<file path="src/rtl/uart_pkg.sv">
// Shared definitions for the UART receiver: parity encodings, FSM states and
// the clock-to-tick divider calculation.
package uart_pkg;

    localparam int PAR_NONE = 0;
    localparam int PAR_EVEN = 1;
    localparam int PAR_ODD  = 2;

    typedef enum logic [2:0] {
        IDLE     = 3'd0,
        START    = 3'd1,
        DATA     = 3'd2,
        PAR      = 3'd3,
        STOP     = 3'd4,
        BRK_WAIT = 3'd5
    } rx_state_t;

    // Rounded clocks per oversample tick.
    function automatic int calc_div(input int clk_freq, input int baud, input int os);
        int step;
        step = baud * os;
        return (clk_freq + step / 2) / step;
    endfunction

endpackage

</file>
<file path="src/rtl/uart_rx_core_if.sv">
// Receive-side character stream: head-of-FIFO data/flags with valid/ready.
interface uart_rx_core_if #(
    parameter int DATA_BITS = 8
);
    logic [DATA_BITS-1:0] m_data;
    logic [1:0]           m_err;
    logic                 m_valid;
    logic                 m_ready;

    modport master (output m_data, output m_err, output m_valid, input m_ready);
    modport slave  (input m_data, input m_err, input m_valid, output m_ready);
endinterface

</file>
<file path="src/rtl/uart_sync_fifo.sv">
// First-word-fall-through FIFO; writes into a full FIFO are dropped and flagged.
module uart_sync_fifo #(
    parameter int WIDTH = 10,
    parameter int DEPTH = 16
) (
    input  logic                     clk,
    input  logic                     rst_n,
    input  logic                     wr_en,
    input  logic [WIDTH-1:0]         wr_data,
    input  logic                     rd_en,
    output logic [WIDTH-1:0]         rd_data,
    output logic                     valid,
    output logic [$clog2(DEPTH):0]   level,
    output logic                     overrun
);
    localparam int AW = $clog2(DEPTH);

    logic [WIDTH-1:0] mem [DEPTH];
    logic [AW-1:0]    wr_ptr, rd_ptr;
    logic             full, wr_ok, rd_ok;

    assign full    = (level == (AW+1)'(DEPTH));
    assign valid   = (level != '0);
    assign wr_ok   = wr_en && !full;
    assign rd_ok   = rd_en && valid;
    // Output forced to zero when empty so nothing stale is ever presented.
    assign rd_data = valid ? mem[rd_ptr] : '0;

    always_ff @(posedge clk) begin
        if (wr_ok)
            mem[wr_ptr] <= wr_data;
    end

    always_ff @(posedge clk) begin
        if (!rst_n) begin
            wr_ptr  <= '0;
            rd_ptr  <= '0;
            level   <= '0;
            overrun <= 1'b0;
        end else begin
            overrun <= wr_en && full;
            if (wr_ok) wr_ptr <= wr_ptr + AW'(1);
            if (rd_ok) rd_ptr <= rd_ptr + AW'(1);
            case ({wr_ok, rd_ok})
                2'b10:   level <= level + (AW+1)'(1);
                2'b01:   level <= level - (AW+1)'(1);
                default: level <= level;
            endcase
        end
    end
endmodule

</file>
<file path="src/rtl/uart_rx_core.sv">
// Oversampling UART receiver with majority voting, parity/frame/break
// detection and a FWFT character FIFO.
module uart_rx_core
    import uart_pkg::*;
#(
    parameter int CLK_FREQ   = 50000000,
    parameter int BAUD_RATE  = 115200,
    parameter int OVERSAMPLE = 16,
    parameter int DATA_BITS  = 8,
    parameter int PARITY     = 0,
    parameter int STOP_BITS  = 1,
    parameter int FIFO_DEPTH = 16
) (
    input  logic                          clk,
    input  logic                          rst_n,
    input  logic                          rx,
    uart_rx_core_if.master                m,
    output logic                          overrun,
    output logic                          break_det,
    output logic [$clog2(FIFO_DEPTH):0]   fifo_level
);
    localparam int DIV  = calc_div(CLK_FREQ, BAUD_RATE, OVERSAMPLE);
    localparam int DIV_W = $clog2(DIV + 1);
    localparam int TC_W = $clog2(OVERSAMPLE);
    localparam int MID  = OVERSAMPLE / 2;

    rx_state_t            state_q, state_d;
    logic                 rx_meta, rx_sync, rx_prev, armed;
    logic [1:0]           flush;
    logic [DIV_W-1:0]     div_cnt;
    logic [TC_W-1:0]      tick_cnt;
    logic [3:0]           bit_cnt;
    logic                 s0, s1, par_bit, stop_err;
    logic [DATA_BITS-1:0] data_sh;
    logic                 tick, samp, maj, fall, is_break, perr, ferr, wr_en, brk;
    logic [DATA_BITS+1:0] rd_word;

    assign tick = (state_q != IDLE) && (div_cnt == DIV_W'(DIV - 1));
    assign samp = tick && (tick_cnt == TC_W'(MID + 1));
    assign maj  = (s0 & s1) | (s0 & rx_sync) | (s1 & rx_sync);
    // The line must be seen idle after reset before a start edge counts,
    // so a frame interrupted by reset cannot be picked up half-way.
    assign fall = armed && rx_prev && !rx_sync;
    assign is_break = !maj && (data_sh == '0) && (PARITY == PAR_NONE || !par_bit);
    assign perr = (PARITY == PAR_NONE) ? 1'b0
                : (par_bit != ((^data_sh) ^ (PARITY == PAR_ODD)));
    assign ferr = stop_err | !maj;

    always_comb begin
        state_d = state_q;
        wr_en   = 1'b0;
        brk     = 1'b0;
        case (state_q)
            IDLE:     if (fall) state_d = START;
            START:    if (samp) state_d = maj ? IDLE : DATA;
            DATA:     if (samp && bit_cnt == 4'(DATA_BITS - 1))
                          state_d = (PARITY != PAR_NONE) ? PAR : STOP;
            PAR:      if (samp) state_d = STOP;
            STOP: begin
                if (samp) begin
                    if (bit_cnt == 4'd0 && is_break) begin
                        brk     = 1'b1;
                        state_d = BRK_WAIT;
                    end else if (bit_cnt == 4'(STOP_BITS - 1)) begin
                        wr_en   = 1'b1;
                        state_d = IDLE;
                    end
                end
            end
            BRK_WAIT: if (rx_sync) state_d = IDLE;
            default:  state_d = IDLE;
        endcase
    end

    always_ff @(posedge clk) begin
        if (!rst_n) begin
            state_q   <= IDLE;
            rx_meta   <= 1'b1;
            rx_sync   <= 1'b1;
            rx_prev   <= 1'b1;
            armed     <= 1'b0;
            flush     <= 2'd0;
            div_cnt   <= '0;
            tick_cnt  <= '0;
            bit_cnt   <= '0;
            s0        <= 1'b1;
            s1        <= 1'b1;
            data_sh   <= '0;
            par_bit   <= 1'b0;
            stop_err  <= 1'b0;
            break_det <= 1'b0;
        end else begin
            state_q   <= state_d;
            rx_meta   <= rx;
            rx_sync   <= rx_meta;
            rx_prev   <= rx_sync;
            break_det <= brk;
            if (!flush[1]) flush <= flush + 2'd1;
            armed <= armed | (flush[1] & rx_sync);
            if (state_q == IDLE) begin
                div_cnt  <= '0;
                tick_cnt <= '0;
                bit_cnt  <= '0;
                stop_err <= 1'b0;
            end else begin
                div_cnt <= tick ? '0 : div_cnt + DIV_W'(1);
                if (tick) tick_cnt <= tick_cnt + TC_W'(1);
                if (tick && tick_cnt == TC_W'(MID - 1)) s0 <= rx_sync;
                if (tick && tick_cnt == TC_W'(MID))     s1 <= rx_sync;
                if (samp) begin
                    case (state_q)
                        DATA: begin
                            data_sh <= {maj, data_sh[DATA_BITS-1:1]};
                            bit_cnt <= (bit_cnt == 4'(DATA_BITS - 1)) ? 4'd0 : bit_cnt + 4'd1;
                        end
                        PAR:  par_bit <= maj;
                        STOP: begin
                            stop_err <= ferr;
                            bit_cnt  <= bit_cnt + 4'd1;
                        end
                        default: ;
                    endcase
                end
            end
        end
    end

    uart_sync_fifo #(
        .WIDTH (DATA_BITS + 2),
        .DEPTH (FIFO_DEPTH)
    ) u_fifo (
        .clk     (clk),
        .rst_n   (rst_n),
        .wr_en   (wr_en),
        .wr_data ({perr, ferr, data_sh}),
        .rd_en   (m.m_ready),
        .rd_data (rd_word),
        .valid   (m.m_valid),
        .level   (fifo_level),
        .overrun (overrun)
    );

    assign m.m_data = rd_word[DATA_BITS-1:0];
    assign m.m_err  = rd_word[DATA_BITS+1:DATA_BITS];
endmodule

</file>
<file path="src/flat_wrapper.sv">
// flat-port wrapper written by rule: the top's interface ports become plain ports
module uart_rx_core_flat import uart_pkg::*;
#(
    parameter int CLK_FREQ   = 50000000,
    parameter int BAUD_RATE  = 115200,
    parameter int OVERSAMPLE = 16,
    parameter int DATA_BITS  = 8,
    parameter int PARITY     = 0,
    parameter int STOP_BITS  = 1,
    parameter int FIFO_DEPTH = 16
)
  (clk, rst_n, rx, overrun, break_det, fifo_level, m_m_data, m_m_err, m_m_valid, m_m_ready);
  uart_rx_core_if #(.DATA_BITS(DATA_BITS)) m_i ();
  input  logic clk;
  input  logic rst_n;
  input  logic rx;
  output logic overrun;
  output logic break_det;
  output logic [$clog2(FIFO_DEPTH):0] fifo_level;
  output wire logic [$bits(m_i.m_data)-1:0] m_m_data;
  output wire logic [$bits(m_i.m_err)-1:0] m_m_err;
  output wire logic [$bits(m_i.m_valid)-1:0] m_m_valid;
  input wire logic [$bits(m_i.m_ready)-1:0] m_m_ready;
  assign m_m_data = m_i.m_data;
  assign m_m_err = m_i.m_err;
  assign m_m_valid = m_i.m_valid;
  assign m_i.m_ready = m_m_ready;
  uart_rx_core #(.CLK_FREQ(CLK_FREQ), .BAUD_RATE(BAUD_RATE), .OVERSAMPLE(OVERSAMPLE), .DATA_BITS(DATA_BITS), .PARITY(PARITY), .STOP_BITS(STOP_BITS), .FIFO_DEPTH(FIFO_DEPTH)) u_core (.clk(clk), .rst_n(rst_n), .rx(rx), .m(m_i), .overrun(overrun), .break_det(break_det), .fifo_level(fifo_level));
endmodule
</file>
<file path="config.mk">
export PLATFORM = ihp-sg13g2
export DESIGN_NAME = uart_rx_core_flat
export DESIGN_NICKNAME = d
export VERILOG_FILES = /design/src/rtl/uart_pkg.sv /design/src/rtl/uart_rx_core_if.sv /design/src/rtl/uart_sync_fifo.sv /design/src/rtl/uart_rx_core.sv /design/src/flat_wrapper.sv
export SDC_FILE = /design/constraint.sdc
export NUM_CORES = 1
export LEC_CHECK = 0
export ABC_AREA = 1
export BUFFER_PORTS_ARGS = -buffer_cell sg13g2_buf_4
export CORE_MARGIN = 24
export CORE_UTILIZATION = 66
export DETAILED_ROUTE_END_ITERATION = 10
export PLACE_DENSITY = 0.87
export SKIP_LAST_GASP = 1
export SLEW_MARGIN = 0
export SYNTH_ARGS = -nofsm -noshare
export SYNTH_HDL_FRONTEND = slang
export SYNTH_SLANG_ARGS = --single-unit
</file>
<file path="constraint.sdc">
create_clock -name clk -period 2.2 [get_ports clk]
set_input_delay 0.22 -clock clk [delete_from_list [all_inputs] [get_ports clk]]
set_output_delay 0.22 -clock clk [all_outputs]
set_load 0.1 [all_outputs]
</file>
==> results.md <==
STA:
- Clock skew on the completed layout was measured at between 0.015 and 0.02 ns.
- The final-report max-slew violation count is 0.
- The final critical-path share of the clock period is 0.967.
- Measured against its own limit, the worst slew margin works out to 0.830.
- In the final timing run, aggregate negative setup slack is 0 ns.
- The time the worst path needs with I/O delays and setup is around 2.1 ns.
- Setup repair after global routing could not meet its margin everywhere.
- The setup-violating endpoint count in the final report is 0.
- The total count of hold-check failures in the final report is 0.
- For the pin with the worst max-slew slack, the measured transition is ~0.43 ns.
- The maximum clock rate is roughly 470 MHz.
- The number of max-fanout violations in the final report is 1.
- The worst-case setup margin in the final layout is 0.0723 ns.

Floorplan:
- The die outline area is approximately 44000 µm².
- From left edge to right edge, the die measures 210 µm.
- The effective utilization at floorplan is 0.674.
- The site row count is between 40 and 50.
- In this run the count of I/O pins placed on the die edge is 22.
- The core region is about 26000 µm².
- The height of the die is between 200 and 250 µm.
- The flow inserted 0 tap cells.

Run status:
- The flow ran to the end, but the final reports show violations.
- The checks that failed: fanout limit.

Worst setup path:
- STA classifies the critical path endpoint as an output port.
- At the worst endpoint, the required time is 1.98 ns.
- The worst setup path is launched from a flop.
- The signal on the critical path passes through inv_2 -> buf_2 -> buf_1 -> o21ai_1 -> a21oi_1 -> o21ai_1 -> nand3_1 -> a21oi_1 -> buf_4.
- The path type of the worst setup path is reg2out.
- In this run the worst path has a maximum fanout of 8.
- The worst-case register-to-register setup slack is around 0.22 ns.
- The critical path data arrival time is about 1.9 ns.
- The highest cell delay on the worst timing path is 0.28 ns.
- The worst-path cell with the longest stage delay is sg13g2_dfrbpq_1.

Power and ir drop:
- The relative contribution of the clock network to total power is 0.392.
- The share of total power dissipated in combinational logic is 0.021.
- The cell internal power dissipation is between 7 and 8 mW.
- The analysis attributes to cell leakage a power of approximately 450 nW.
- The share of total power dissipated in sequential elements is 0.587.
- For this design the ratio of total power to cell area is just over 400 nW/µm².
- In this run the power spent charging and discharging nets is between 1 and 1.5 mW.
- The fraction of power spent switching nets is 0.149.
- The worst supply voltage drop on vdd is between 10 and 15 mV.

Synthesis:
- sg13g2_dfrbpq_1 takes more of the synthesized area than any other cell.
- A synthesized cell averages ~16 µm².
- Synthesis inferred 196 register bits.
- The commonest cells after synthesis are 237 x sg13g2_o21ai_1, 196 x sg13g2_dfrbpq_1, 190 x sg13g2_nand2_1, 105 x sg13g2_a21oi_1, 104 x sg13g2_inv_1.
- By area the synthesized netlist is led by sg13g2_dfrbpq_1 55%, sg13g2_o21ai_1 12%, sg13g2_nand2_1 8.0%.
- The area share of the leading cell type in the synthesized netlist is 0.554.
- The sequential share of the synthesized area is 0.554.
- In the synthesized netlist the dominant register cell turns out to be sg13g2_dfrbpq_1.
- The most common cell in the synthesized netlist is sg13g2_o21ai_1.
- The number of warnings printed during yosys synthesis is 1.
- The cell area that synthesis handed to floorplanning was about 17000 µm².
- The number of instances in the synthesized netlist is between 1000 and 1500.
- The distinct cell type count of the synthesized netlist is 33.

Clock network:
- Buffers inserted during clock tree synthesis total slightly below 50.
- The H-tree was split into 5 levels.
- The post-CTS setup buffer count is 0.
- The master cell of the clock root buffer is sg13g2_buf_8.
- The clock tree buffer depth is 3.
- TritonCTS built the clock tree.
- The insertion delay to the later sink of the worst-skew pair is approximately 0.38 ns.
- After clock tree synthesis, the clock-pin slew on the worst setup and hold paths is ~0.03 ns.
- The number of clock sinks seen by CTS is 196.

Layout:
- In the final layout, the multi-input gates occupy a little over 6000 µm².
- The number of fill cells in the layout is between 1000 and 1500.
- The layout net count is 1394.
- Registers take 9600 µm².
- In the final layout, the share of cells above drive strength 1 is 0.0812.
- The area growth from synthesis to layout is 18.4%.
- The number of diodes is 0.
- The post-layout utilization of the core is 0.799.
- The count of cells in the finished layout, fillers not included, comes to between 1000 and 1500.

Detailed routing:
- The wire length on Metal3 is 13.6 mm.
- The final routed wirelength across all metal layers is 33.0 mm.
- Detailed routing placed a total of approximately 2.3 mm of wire on Metal4.
- The first-iteration detailed-routing DRC count is 560.
- The number of detailed-routing iterations run before antenna repair is 5.
- After detailed routing, the number of remaining DRC violations is 0.
- The Metal2 wire length is approximately 17 mm.
- The number of nets with antenna violations after detailed routing is 0.
- The detail-routed net length per standard cell is 23.7 µm.
- The post-detailed-route via-to-cell ratio is between 5 and 6.
- The number of vias in the routed layout is 8274.

Placement:
- OpenSTA, run right after detailed placement, puts the worst setup slack at 0.291 ns.
- The HPWL after detailed placement is about 24 mm.
- The final weighted congestion in routability-driven placement is approximately 0.48.
- Counting tap cells, the placed design contains a total of about 1300 instances.
- The count of port buffers added during placement is 20.

Global route:
- The largest net degree at the start of global routing is 17.
- The final global-route overflow total is 0.
- The first-pass GRT wire length is just over 50 mm.
- The via count of the first global-routing pass is ~8000.
- The number of antenna violations at the first check in global routing came to 0.
- In the global route stage, overall resource usage came out at 0.0987.

Run:
- Across the run, the number of max-cap violations was 0.

Worst hold path:
- The class of the tightest hold or removal check is in2reg.
[per-stage QoR]
| stage | hold WS [ns] | power [mW] | cell area (µm²) |
|---|---|---|---|
| 6_report | 0.0477 | 8.30 | 20500 |
| 2_1_floorplan | 0.253 | 5.04 | 18700 |
| 3_3_place_gp | 0.262 | 5.07 | 18900 |
| 5_1_grt | 0.0284 | 8.49 | 20500 |
| 3_5_place_dp | 0.282 | 5.08 | 19000 |
| 4_1_cts | 0.0356 | 8.30 | 20500 |
[power groups by stage]
stage | clock network [mW] | logic (mW) | registers [mW]
after floorplan | 0 | 0.130 | 4.91
after global placement | 0 | 0.153 | 4.92
after detailed placement | 0 | 0.158 | 4.92
after CTS | 3.27 | 0.160 | 4.87
after global routing | 3.42 | 0.194 | 4.88
final | 3.25 | 0.173 | 4.87
[per-layer routing]
metal / part of all wire / global-route usage
Metal5: 0 / 0
Metal4: 0.070 / 0.00482
Metal3: 0.41 / 0.147
Metal2: 0.52 / 0.256
[critical path: cells and delay by family (launching register included)]
kind                   cells  cell delay (ns)
AND/OR/NAND/NOR            1             0.15
AO/OA/AOI/OAI              4             0.45
buffers and inverters      4             0.65
flip-flops                 1             0.28
[repair_timing]
item	CTS	global route
hold buffers	1	0
endpoints found under the hold margin	1	0
setup endpoints to repair	0	9
resized for setup	0	4
[cells by family after synthesis]
kind of cell	after synthesis	synth area share
buffers and inverters	196	0.0886
flip-flops	196	0.554
AO/OA/AOI/OAI	366	0.197
other	2	0.000838
XOR/XNOR	3	0.00251
AND/OR/NAND/NOR	334	0.157
[sequential cells by signal, summed over array words and instances (netlist names), named ones only]
name and count:
u_core.state_q 3, u_core.flush 2, u_core.rx_sync 1, u_core.s1 1
u_core.u_fifo.wr_ptr 4, u_core.u_fifo.rd_ptr 4, u_core.rx_meta 1, u_core.armed 1
u_core.rx_prev 1, u_core.div_cnt 5, u_core.u_fifo.mem 144, u_core.stop_err 1
u_core.bit_cnt 4, u_core.tick_cnt 4, u_core.u_fifo.level 5, u_core.data_sh 8
u_core.u_fifo.overrun 1, u_core.s0 1, u_core.break_det 1
[cell type report]
class,instances,area share
Clock buffer,49,0.0734
Clock inverter,4,0.00106
Inverter,114,0.0315
Multi-Input combinational cell,703,0.301
Sequential cell,196,0.468
Tie cell,197,0.0697
Timing Repair Buffer,129,0.0553
[layout by cell type, fill, tap and decap left out, types with 21 or more instances in the layout]
master / synthesis / routed
sg13g2_buf_4: 27 / 24
sg13g2_nand2_1: 190 / 190
sg13g2_tiehi: 1 / 196
sg13g2_a21oi_1: 105 / 105
sg13g2_nand3_1: 46 / 46
sg13g2_inv_1: 104 / 106
sg13g2_nor2_1: 35 / 35
sg13g2_nor3_1: 24 / 24
sg13g2_dfrbpq_1: 196 / 196
sg13g2_o21ai_1: 237 / 237
sg13g2_a21o_1: 21 / 21
sg13g2_buf_8: 6 / 33
sg13g2_buf_1: 47 / 96
[final timing paths]
| path | end | cells after the start | from |
|---|---|---|---|
| max | m_m_data[4] | 9 | flop |
| min | u_core.rx_prev | 2 | rst_n |
| max reg2reg | u_core.u_fifo.mem[2][1] | 10 | u_core.state_q[2] |
| min reg2reg | u_core.u_fifo.rd_ptr[3] | 1 | u_core.u_fifo.rd_ptr[3] |
Power figures use the tool's default switching activity.
